===== config.mk =====
export PLATFORM = asap7
export DESIGN_NAME = light_adc_spi_reader
export DESIGN_NICKNAME = d
export VERILOG_FILES = /design/src/rtl/light_spi_pkg.sv /design/src/rtl/spi_sclk_div.sv /design/src/rtl/light_adc_spi_reader.sv
export SDC_FILE = /design/constraint.sdc
export NUM_CORES = 1
export LEC_CHECK = 0
export BUFFER_PORTS_ARGS = -buffer_cell BUFx2_ASAP7_75t_R
export CAP_MARGIN = 5
export CORE_MARGIN = 2
export CORE_UTILIZATION = 46
export CORNER = BC
export CTS_CLUSTER_SIZE = 28
export DETAILED_ROUTE_END_ITERATION = 10
export HOLD_SLACK_MARGIN = 10.0
export PLACE_DENSITY = 0.67
export SYNTH_ARGS = -nofsm -noshare
export SYNTH_HDL_FRONTEND = slang
export SYNTH_SLANG_ARGS = --single-unit

===== constraint.sdc =====
# times in ps, capacitances in fF
create_clock -name clk -period 250 [get_ports clk]
set_input_delay 37.5 -clock clk [delete_from_list [all_inputs] [get_ports clk]]
set_output_delay 37.5 -clock clk [all_outputs]
set_load 2 [all_outputs]

===== src/rtl/light_spi_pkg.sv =====
// Shared constants for the light-sensor ADC reader: FSM encodings, default timing
// and thermometer thresholds (thermometer output is enabled with LIGHT_THERMO_EN).
package light_spi_pkg;

    localparam int DEF_CLK_DIV    = 25;
    localparam int DEF_FRAME_BITS = 16;

    localparam logic [2:0] ST_IDLE     = 3'd0;
    localparam logic [2:0] ST_CS_SETUP = 3'd1;
    localparam logic [2:0] ST_SHIFT    = 3'd2;
    localparam logic [2:0] ST_CS_HOLD  = 3'd3;
    localparam logic [2:0] ST_DONE     = 3'd4;

    typedef enum logic [2:0] {
        IDLE     = ST_IDLE,
        CS_SETUP = ST_CS_SETUP,
        SHIFT    = ST_SHIFT,
        CS_HOLD  = ST_CS_HOLD,
        DONE     = ST_DONE
    } state_e;

    // Bit i of the thermometer code is set once the raw level reaches 32*i+16.
    localparam logic [7:0] THERMO_TH [8] = '{8'd16, 8'd48, 8'd80, 8'd112,
                                             8'd144, 8'd176, 8'd208, 8'd240};

    function automatic logic [7:0] thermo_code(input logic [7:0] raw);
        logic [7:0] code;
        code = '0;
        for (int i = 0; i < 8; i++) begin
            code[i] = (raw >= THERMO_TH[i]);
        end
        return code;
    endfunction

endpackage


===== src/rtl/spi_sclk_div.sv =====
// Half-period timer for the SPI reader: ticks every CLK_DIV enabled cycles and
// alternates between rise and fall ticks; clear restarts both count and phase.
module spi_sclk_div #(
    parameter int CLK_DIV = 25
) (
    input  logic clk,
    input  logic rst,
    input  logic en,
    input  logic clear,
    output logic rise_tick,
    output logic fall_tick
);

    localparam int CW = (CLK_DIV > 1) ? $clog2(CLK_DIV) : 1;

    logic [CW-1:0] cnt_q;
    logic          phase_q;
    logic          tick;

    assign tick      = en && (cnt_q == CW'(CLK_DIV - 1));
    assign rise_tick = tick && !phase_q;
    assign fall_tick = tick && phase_q;

    always_ff @(posedge clk) begin
        if (rst || clear) begin
            cnt_q   <= '0;
            phase_q <= 1'b0;
        end else if (en) begin
            if (tick) begin
                cnt_q   <= '0;
                phase_q <= !phase_q;
            end else begin
                cnt_q <= cnt_q + CW'(1);
            end
        end
    end

endmodule


===== src/rtl/light_adc_spi_reader.sv =====
// SPI mode-0 master reading one light-sensor ADC frame and returning an 8-bit level.
// Define LIGHT_THERMO_EN to return the thermometer code of the level instead of the raw value.
module light_adc_spi_reader
    import light_spi_pkg::*;
#(
    parameter int                    CLK_DIV    = DEF_CLK_DIV,
    parameter int                    FRAME_BITS = DEF_FRAME_BITS,
    parameter logic [FRAME_BITS-1:0] CMD_WORD   = '0,
    parameter int                    DATA_LSB   = 4
) (
    input  logic       clk,
    input  logic       rst,
    input  logic       start,
    output logic       busy,
    output logic       sclk,
    output logic       cs_n,
    output logic       mosi,
    input  logic       miso,
    output logic [7:0] led_data,
    output logic       spi_done,
    output logic [2:0] dbg_state
);

    localparam int BW  = $clog2(FRAME_BITS) + 1;
    localparam int RXW = DATA_LSB + 8;

    state_e              state_q, state_d;
    logic                sclk_q, sclk_d;
    logic                cs_n_q, cs_n_d;
    logic                mosi_q, mosi_d;
    logic                busy_q, busy_d;
    logic                done_q, done_d;
    logic [7:0]          led_q, led_d;
    logic [FRAME_BITS-2:0] tx_q, tx_d;
    logic [RXW-1:0]      rx_q, rx_d;
    logic [BW-1:0]       bit_q, bit_d;
    logic [7:0]          raw_level, level;
    logic                div_en, div_clear, rise_tick, fall_tick;

    assign div_en    = (state_q == CS_SETUP) || (state_q == SHIFT) || (state_q == CS_HOLD);
    // Setup uses the divider's first tick; clearing here lets SHIFT begin at a low phase.
    assign div_clear = !div_en || ((state_q == CS_SETUP) && rise_tick);

    spi_sclk_div #(.CLK_DIV(CLK_DIV)) u_div (
        .clk      (clk),
        .rst      (rst),
        .en       (div_en),
        .clear    (div_clear),
        .rise_tick(rise_tick),
        .fall_tick(fall_tick)
    );

    assign raw_level = rx_q[RXW-1:DATA_LSB];
`ifdef LIGHT_THERMO_EN
    assign level = thermo_code(raw_level);
`else
    assign level = raw_level;
`endif

    always_comb begin
        state_d = state_q;
        sclk_d  = sclk_q;
        mosi_d  = mosi_q;
        tx_d    = tx_q;
        rx_d    = rx_q;
        bit_d   = bit_q;
        led_d   = led_q;
        case (state_q)
            IDLE: begin
                sclk_d = 1'b0;
                mosi_d = 1'b0;
                if (start) begin
                    state_d = CS_SETUP;
                    mosi_d  = CMD_WORD[FRAME_BITS-1];
                    tx_d    = CMD_WORD[FRAME_BITS-2:0];
                    bit_d   = '0;
                end
            end
            CS_SETUP: begin
                if (rise_tick) state_d = SHIFT;
            end
            SHIFT: begin
                if (rise_tick) begin
                    sclk_d = 1'b1;
                    rx_d   = {rx_q[RXW-2:0], miso};
                    bit_d  = bit_q + BW'(1);
                end
                if (fall_tick) begin
                    sclk_d = 1'b0;
                    tx_d   = {tx_q[FRAME_BITS-3:0], 1'b0};
                    if (bit_q == BW'(FRAME_BITS)) begin
                        state_d = CS_HOLD;
                        mosi_d  = 1'b0;
                    end else begin
                        mosi_d = tx_q[FRAME_BITS-2];
                    end
                end
            end
            CS_HOLD: begin
                if (rise_tick) begin
                    state_d = DONE;
                    led_d   = level;
                end
            end
            DONE:    state_d = IDLE;
            default: state_d = IDLE;
        endcase
        cs_n_d = (state_d == IDLE) || (state_d == DONE);
        busy_d = (state_d != IDLE);
        done_d = (state_d == DONE);
    end

    always_ff @(posedge clk) begin
        if (rst) begin
            state_q <= IDLE;
            sclk_q  <= 1'b0;
            cs_n_q  <= 1'b1;
            mosi_q  <= 1'b0;
            busy_q  <= 1'b0;
            done_q  <= 1'b0;
            led_q   <= 8'h00;
            tx_q    <= '0;
            rx_q    <= '0;
            bit_q   <= '0;
        end else begin
            state_q <= state_d;
            sclk_q  <= sclk_d;
            cs_n_q  <= cs_n_d;
            mosi_q  <= mosi_d;
            busy_q  <= busy_d;
            done_q  <= done_d;
            led_q   <= led_d;
            tx_q    <= tx_d;
            rx_q    <= rx_d;
            bit_q   <= bit_d;
        end
    end

    assign sclk      = sclk_q;
    assign cs_n      = cs_n_q;
    assign mosi      = mosi_q;
    assign busy      = busy_q;
    assign spi_done  = done_q;
    assign led_data  = led_q;
    assign dbg_state = state_q;

endmodule


* Word-level counts from Yosys, hierarchy flattened
Index checks and enable logic that the tools add are counted.
Word-level totals: flip-flop bits (word level) 54, bits in latches 0, bits in writable memories 0, memory bits (read-only) 0, input port bits 4, output and inout port bits 16, word-level logic and storage cells 65, memories kept 0
Operators by class: add/sub/neg operators 2, $mul 0, divide/modulo/power cells 0, magnitude comparators 0, equality and inequality tests 10, shifts and indexed selects 0, muxes and demuxes 19, bitwise operators 0, reduce and logical (&&, ||, !) cells 22
Operator list (count):
- 15-bit two-way mux | 2
- 15-bit one-hot mux with 2 select lines | 1
- 3-bit two-way mux | 5
- 5-bit two-way mux | 3
- 3-bit one-hot mux with 4 select lines | 1
- 5-bit by 1-bit adder with 5-bit output, second input constant | 2
- 5-bit == test, second input constant | 2
- 5-bit one-hot mux with 2 select lines | 1
- 2-bit AND reduction | 5
- 3-bit by 2-bit == test with 1-bit output, second input constant | 2
- 3-bit logical NOT | 2
- 2-bit != test, second input constant | 3
- 3-bit AND reduction | 2
- 1-bit logical OR | 5
- 1-bit logical AND | 4
- 1-bit two-way mux | 4
- 1-bit one-hot mux with 2 select lines | 2
- 3-bit by 1-bit == test with 1-bit output, second input constant | 1
- 3-bit == test, second input constant | 1
- 3-bit != test, second input constant | 1
- 3-bit nonzero test | 1
- 1-bit logical NOT | 2
- 2-bit nonzero test | 1

* Depth between registers and ports, before layout
Gate-level depths: netlist of the first run.
depth in word-level cells 9, mapped depth 7, depth with buffers taken out 5

* By module
From an unflattened synthesis of the first run, not the netlist that was laid out.
Second synthesis, totals: cell total of the unflattened synthesis 198, area total of the unflattened synthesis 25.340 µm²
Modules (own cells, without submodules):
- light_adc_spi_reader | instances 1, cells each 164, area each 20.747 µm², sequential area each 9.040 µm²
- spi_sclk_div | instances 1, cells each 34, area each 4.593 µm², sequential area each 1.750 µm²

* Worst setup path after synthesis of the first run
No wires, ideal clock.
path kind register to register, start register u_div.cnt_q[3], end register led_q[6], in the netlist led_data[6], setup time 10.1 ps, arrival 176.0 ps, data required time 239.9 ps, slack 63.9 ps, stages on the path, launching flop included 8, path buffers 2, clock period less this slack 186.1 ps, cells stage by stage DFFHQNx1 -> INVx2 -> AND5x2 -> AND4x1 -> BUFx6f -> BUFx12f -> NAND2x1 -> OA211x2
Between the ends: cells in the longest elaborated chain, start to end 4
Ends and longest elaborated chain:
- from (decl) | line spi_sclk_div.sv:16 | logic [CW-1:0] cnt_q;
- from (signal assigned) | line spi_sclk_div.sv:33 | cnt_q <= cnt_q + CW'(1);
- 5-bit == test | line spi_sclk_div.sv:20 | assign tick = en && (cnt_q == CW'(CLK_DIV - 1));
- 1-bit logical AND | line spi_sclk_div.sv:20
- 1-bit logical AND | line spi_sclk_div.sv:21 | assign rise_tick = tick && !phase_q;
- 2-bit AND reduction (no source line)
- to (signal assigned) | line light_adc_spi_reader.sv:132 | led_q <= led_d;
- to (decl) | line light_adc_spi_reader.sv:33 | logic [7:0] led_q, led_d;
No other way between the ends. A chain may end at the register's enable or synchronous reset.

* Worst setup path in the final report of the first run
start register u_div.cnt_q[3], end register led_q[0], in the netlist led_data[0]
The elaborated chain is that of the path after synthesis.

==> results of run 1 <==
## how the worst max path moves through the flow
stage / startpoint / to / slack [ps]
floorplan: u_div.cnt_q[3] / led_data[6] / 64
global placement: u_div.cnt_q[3] / rx_q[6] / 53
detailed placement: u_div.cnt_q[3] / rx_q[6] / 51
CTS: u_div.cnt_q[3] / led_data[0] / 54
global route: u_div.cnt_q[3] / rx_q[7] / 47
finish: u_div.cnt_q[3] / led_data[0] / 54
## synthesized netlist by cell type
cell type  number
OR4x1           3
AND3x1          6
AOI21x1         3
AND2x2          9
DFFHQNx1       37
NOR2x1          7
AOI221x1        1
BUFx6f          4
OR2x2           2
INVx1          30
AO32x1          1
AO21x1          4
AND4x2          1
AND5x1          2
NAND2x1        24
AOI211x1        1
BUFx12f         1
TIELOx1         1
XNOR2x2         2
OAI21x1         4
BUFx2           8
OA211x2        21
AND5x2          1
AND4x1          2
INVx2           3
OA21x2          5
OR3x1           9
## state kept, by name, summed over array words and instances (netlist names)
register,flops
bit_q,5
busy,1
cs_n,1
dbg_state,3
led_data,8
rx_q,12
sclk,1
u_div.cnt_q,5
u_div.phase_q,1
## power by group through the flow
stage / Sequential (µW) / Combinational [µW] / Clock (µW)
2_1_floorplan: 233 / 16.6 / 0
3_5_place_dp: 234 / 18.2 / 0
5_1_grt: 225 / 19.1 / 173
3_3_place_gp: 234 / 18.1 / 0
6_report: 225 / 18.2 / 165
4_1_cts: 225 / 18.2 / 167
## through the flow
step / instances / setup slack (ps) / cell area [µm²] / power, µW / util
2_1_floorplan: 192 / 63.9 / 24.8 / 250 / -
6_report: 259 / 53.6 / 27.5 / 408 / 0.537
3_3_place_gp: 252 / 53.4 / 26.6 / 252 / 0.519
5_1_grt: 259 / 47.2 / 27.5 / 418 / 0.537
4_1_cts: 259 / 53.6 / 27.5 / 410 / 0.537
3_5_place_dp: 252 / 51.1 / 26.6 / 252 / 0.519
## cells by family (layout without fill, tap and decap cells)
| group | after synthesis | count (layout) | synth area share |
|---|---|---|---|
| AND/OR/NAND/NOR | 66 | 66 | 0.247 |
| buffers and inverters | 46 | 61 | 0.117 |
| AO/OA/AOI/OAI | 40 | 40 | 0.186 |
| flip-flops | 37 | 37 | 0.435 |
| XOR/XNOR | 2 | 2 | 0.0129 |
| other | 1 | 1 | 0.00176 |
## metal layers
layer / up-vias / global-route usage / share of wire
M1: 658 / - / -
M2: 814 / 0.0907 / 0.41
M3: 72 / 0.0756 / 0.48
M4: 20 / 0.0195 / 0.083
M5: 0 / 0.0108 / 0.023
M6: 0 / 0 / 0
M7: - / 0 / 0
## final cells by class
class | instances | area [µm²]
Tap cell | 52 | 1.52
Fill cell | 272 | 23.7
Tie cell | 1 | 0.0437
Timing Repair Buffer | 21 | 1.63
Multi-Input combinational cell | 108 | 11.1
Inverter | 33 | 1.49
Clock buffer | 7 | 0.919
Sequential cell | 37 | 10.8
==> impl_results.rst, run 1 <==
.. list-table::
   :header-rows: 1

   * - Metric
     - Value
   * - Status
     - completed
   * - Largest net degree at the start of global routing
     - 24
   * - Buf/Inv on CP
     - 2
   * - Root Buffer
     - BUFx2
   * - Final-report max-slew violation count
     - 0
   * - Diode insertion count for antenna repair
     - 0
   * - Worst-Margin Slew
     - 90.1 ps
   * - Min Clock Period, post-route
     - around 200 ps
   * - Max stage delay on crit path
     - 50 ps
   * - Total grt overflow
     - 0
   * - CP max stage cell
     - DFFHQNx1
   * - Share of layout cells above drive strength 1
     - 0.348
   * - Clock H-tree levels
     - 2
   * - Total power per unit cell area
     - between 10000 and 15000 nW/µm²
   * - Top cell type's share of synthesized area
     - 0.435
   * - Remaining routing DRC violations
     - 0
   * - Proportion of power drawn by the clock network
     - 0.404
   * - Clk sink count
     - 37
   * - Critical-path maximum fanout
     - 17
   * - GRT Util Overall
     - 0.0403
   * - Depth of the worst register-to-register path
     - 6
   * - Width of the die
     - approximately 11 µm
   * - Gate family responsible for the most delay along the worst path
     - simple AND/OR/NAND/NOR gates
   * - Logic gate share of total power
     - 0.045
   * - Share of the cycle needed by the critical path after routing
     - 0.786
   * - Leak pwr
     - 0.0178 µW
   * - Slack of the worst reg-to-reg path
     - roughly 54 ps
   * - Sequential fraction of design power
     - 0.551
   * - Total length of routed wires
     - 398 µm
   * - Fraction of power spent switching nets
     - 0.216
   * - Setup repair after global routing missed its margin
     - no
   * - Initial DRT Pass Iterations
     - 2
   * - Total negative slack
     - 0 ps
   * - Routed wire length on M4
     - around 33 µm
   * - Number of buffer cells added on primary ports
     - 18
   * - Most frequent cells in the layout
     - 37 x DFFHQNx1, 30 x INVx1, 24 x NAND2x1, 23 x BUFx2, 21 x OA211x2
   * - Std-Cell Rows
     - 26
   * - Worst-case hold path end point
     - dbg_state[1]
   * - Power dissipated by switching net loads
     - a little under 90 µW
   * - Post-CTS Setup Bufs
     - 0
   * - Worst slew slack as a fraction of its limit
     - 0.718
   * - Clk Latency, worst-skew pair
     - 38 ps
   * - Final layout net count
     - 211
   * - Hold_buf cts
     - 0
   * - Routed vias
     - 1564
   * - Worst flop-to-flop path endpoint
     - led_data[0]
   * - Clock buffers created by TritonCTS
     - 5
   * - CTS tree
     - done
   * - Critical Path, Cell by Cell
     - INVx2 -> AND5x2 -> AND4x1 -> BUFx3 -> OR2x2 -> OA211x2
   * - Top cells by area, synth
     - DFFHQNx1 43%, OA211x2 9.9%, NAND2x1 8.5%, INVx1 5.3%, AND2x2 3.2%
   * - Most common library cell in the layout ignoring fill and taps
     - DFFHQNx1
   * - Routed M2 length
     - 164 µm
   * - Endpoint class of the critical path
     - register
   * - Post-Synthesis Cells
     - 192
   * - Routed wl M3
     - 190 µm
   * - Die extent in y
     - 11.3 µm
   * - Average instance area after synthesis
     - 0.129 µm²
   * - Number of failing setup endpoints in the final timing report
     - 0
   * - CTS resizes
     - 0
   * - Worst-case hold slack
     - 14.9 ps
   * - HPWL after detailed placement
     - 302 µm
   * - Register bit count reported by yosys
     - 37
   * - Internal Power
     - about 320 µW
   * - Initial DRC Count
     - 25
   * - Die ar.
     - 129 µm²
   * - Vias in the first global route
     - 1459
   * - Average vias per placed instance
     - between 6 and 7
   * - Critical path class
     - register to register
   * - Number of distinct library cells after synthesis
     - 27
   * - Starting utilization of the core area
     - 0.485
   * - Maximum Capacitance Violations
     - 0
   * - WHS Path Cells
     - 2
   * - Leading area contributor after synthesis
     - DFFHQNx1
   * - Synth-to-Final Area Change
     - 10.6%
   * - Final hold viol count
     - 0
   * - First-pass GRT wire length
     - 668 µm
   * - Data required time of the worst path
     - between 200 and 300 ps
   * - Core box area
     - around 51 µm²
   * - Achievable clock frequency
     - 5090 MHz
   * - Antenna-violating nets left
     - 0
   * - Worst clock skew on the final layout
     - roughly 2.8 ps
   * - RePlAce Congestion
     - 0.551
   * - Classification of the worst-slack hold path
     - input pin to register
   * - Synthesized netlist net count
     - 196
   * - Element type at the critical path start
     - register
   * - IR drop worst, VDD
     - 4.01 mV
   * - Number of placed I/O pins
     - 20
   * - Logic depth of the worst path, buffers included
     - 6
   * - Start point of the worst hold path
     - rst
   * - Clock-pin slew on the worst setup and hold paths
     - ~24 ps
   * - Buffers from clock root to sink, at most
     - 2
   * - Number of synthesis warnings
     - 1
   * - Post-Syn Area
     - 24.8 µm²
   * - Sequential element share of the synthesized area
     - 0.435
   * - Data arrival time at the worst-slack endpoint
     - 227 ps
   * - Average detailed-routed wire length per instance
     - 1.54 µm
   * - Worst r2r src
     - u_div.cnt_q[3]
Power figures use the tool's default switching activity.
==> inputs of run 2 (changes only) <==
Settings changed: PLACE_DENSITY 0.67 to 0.69.
Clock period 250 ps to 170 ps, I/O delays scaled along.
==> impl_results.rst, run 2 (synthesis results as in run 1) <==
.. list-table::
   :header-rows: 1

   * - Metric
     - Value
   * - Total length of routed wires
     - 437 µm
   * - Number of buffer cells added on primary ports
     - 18
   * - Clock buffers created by TritonCTS
     - 5
   * - Total power per unit cell area
     - around 19000 nW/µm²
   * - Fraction of the core area covered by cells at the end of the flow
     - 0.580
   * - Vias in the first global route
     - roughly 1600
   * - Min Clock Period, post-route
     - 174 ps
   * - Routed M2 length
     - ~170 µm
   * - Total negative slack
     - -16.3 ps
   * - Worst clock skew on the final layout
     - approximately 3.0 ps
   * - Element type at the critical path start
     - register
   * - Classification of the worst-slack hold path
     - input pin to register
   * - Worst-Margin Slew
     - 36.9 ps
   * - Root Buffer
     - BUFx2
   * - Achievable clock frequency
     - about 5700 MHz
   * - Initial DRC Count
     - between 70 and 80
   * - Clk sink count
     - 37
   * - Number of placed I/O pins
     - 20
   * - Critical-path maximum fanout
     - 6
   * - Share of layout cells above drive strength 1
     - 0.444
   * - Synth-to-Final Area Change
     - 19.6%
   * - Most common library cell in the layout ignoring fill and taps
     - DFFHQNx1
   * - CP max stage cell
     - DFFHQNx1
   * - Average detailed-routed wire length per instance
     - 1.54 µm
   * - GRT Util Overall
     - 0.0423
   * - HPWL after detailed placement
     - 333 µm
   * - Number of flip-flops under the largest register name
     - 12
   * - Share of the cycle needed by the critical path after routing
     - 1.02
   * - Clk Latency, worst-skew pair
     - 38 ps
   * - Setup repair after global routing missed its margin
     - yes
   * - Final-report max-slew violation count
     - 0
   * - Destination of the critical timing path
     - bit_q[2]
   * - Violated checks
     - setup timing
   * - Total grt overflow
     - 0
   * - Setup WS pre-CTS
     - -9.07 ps
   * - Antenna-violating nets left
     - 0
   * - Number of failing setup endpoints in the final timing report
     - 10
   * - Buffers from clock root to sink, at most
     - 2
   * - Die ar.
     - 129 µm²
   * - Worst flop-to-flop path endpoint
     - bit_q[2]
   * - Diode insertion count for antenna repair
     - 0
   * - Critical path startpoint
     - u_div.cnt_q[4]
   * - Final hold viol count
     - 0
   * - Die extent in y
     - between 10 and 15 µm
   * - Clock H-tree levels
     - 2
   * - Routed vias
     - ~1700
   * - Worst slew slack as a fraction of its limit
     - 0.885
   * - Data arrival time at the worst-slack endpoint
     - between 200 and 250 ps
   * - Status
     - finished, violations left
   * - Setup slack after layout
     - -4.19 ps
   * - Core box area
     - 51.2 µm²
   * - Gate family responsible for the most delay along the worst path
     - simple AND/OR/NAND/NOR gates
   * - Slack of the worst reg-to-reg path
     - -4 ps
   * - Final layout net count
     - 236
   * - Most frequent cells in the layout
     - 35 x DFFHQNx1, 30 x INVx1, 25 x BUFx2, 24 x NAND2x1, 22 x BUFx3
   * - Depth of the worst register-to-register path
     - 6
   * - Post-CTS Setup Bufs
     - 0
   * - Logic depth of the worst path, buffers included
     - 6
   * - Endpoint class of the critical path
     - register
   * - IR drop worst, VDD
     - 4.31 mV
   * - First-pass GRT wire length
     - 692 µm
   * - Max stage delay on crit path
     - slightly above 40 ps
   * - Data required time of the worst path
     - 201 ps
   * - Remaining routing DRC violations
     - 0
   * - Width of the die
     - 11.3 µm
   * - Clock-pin slew on the worst setup and hold paths
     - around 24 ps
   * - CTS tree
     - done
   * - Starting utilization of the core area
     - 0.485
   * - Largest net degree at the start of global routing
     - 25
   * - Std-Cell Rows
     - 26
   * - RePlAce Congestion
     - 0.539
   * - Routed wire length on M4
     - 29 µm
   * - Leak pwr
     - 0.0211 µW
   * - Initial DRT Pass Iterations
     - 3
   * - Maximum Capacitance Violations
     - 0
   * - Routed wl M3
     - 222 µm
   * - Buf/Inv on CP
     - 2
   * - Critical path class
     - register to register
   * - Reg with most FFs
     - rx_q
   * - Critical Path, Cell by Cell
     - INVx1 -> AND5x2 -> BUFx6f -> AO32x1 -> AND4x1 -> OA21x2
   * - Average vias per placed instance
     - about 6
   * - Worst r2r src
     - u_div.cnt_q[4]
   * - WHS Path Cells
     - 3
run 2: cell types whose count changed in the layout (fill, tap and decap cells not counted), moves of 2 or more:
cell,delta
BUFx3,+20
BUFx6f,+3
BUFx2,+2
DFFHQNx2,+2
OR3x1,-2
OR3x2,+2
DFFHQNx1,-2
run 2: area by class of cell:
| type | instances | area (µm²) |
|---|---|---|
| Clock buffer | 6 | 0.598 |
| Clock inverter | 1 | 0.0729 |
| Fill cell | 264 | 21.5 |
| Inverter | 33 | 1.49 |
| Multi-Input combinational cell | 108 | 11.2 |
| Sequential cell | 37 | 10.8 |
| Tap cell | 52 | 1.52 |
| Tie cell | 1 | 0.0437 |
| Timing Repair Buffer | 46 | 3.97 |
run 2: where the power goes:
group / leakage [µW] / switching [µW] / total (µW) / internal (µW)
clock: 0.000495 / 108 / 191 / 82.7
combinational: 0.0145 / 18.5 / 34.5 / 16.0
sequential: 0.00616 / 1.56 / 330 / 328
total: 0.0211 / 128 / 555 / 427
run 2: worst min-delay path by stage:
stage / from / endpoint / slack (ps)
floorplan: miso / rx_q[0] / 37
CTS: rst / dbg_state[1] / 12
global route: rst / dbg_state[1] / 12
finish: rst / dbg_state[1] / 12
global placement: bit_q[4] / bit_q[4] / 40
detailed placement: bit_q[4] / bit_q[4] / 41
run 2: timing repair:
item	4_1_cts	5_1_grt
gates resized for setup	3	5
hold buffers	2	0
gates cloned	0	2
endpoints found under the setup margin	11	18
hold endpoints to repair	6	0
pin swaps	1	1
run 2: worst register-to-register path: stages, from the launching register on:
cell and delay, ps:
DFFHQNx1 41, INVx1 12, AND5x2 34, BUFx6f 16, AO32x1 23, AND4x1 24
OA21x2 17
run 2: per-layer routing:
metal  track usage  up-vias  share of wire
M4          0.0159       17          0.066
M3          0.0900       89           0.51
M6               0        0              0
M1               -      708              -
M5          0.0128        0          0.032
M2          0.0852      891           0.39
M7               0        -              0
run 2: through the flow:
stage | std cells | area, µm² | power (µW) | hold slack (ps)
2_1_floorplan | 192 | 24.9 | 369 | 36.6
3_3_place_gp | 273 | 28.6 | 376 | 40.4
3_5_place_dp | 273 | 28.6 | 376 | 41.0
4_1_cts | 282 | 29.5 | 556 | 11.9
5_1_grt | 284 | 29.7 | 567 | 11.8
6_report | 284 | 29.7 | 555 | 12.0
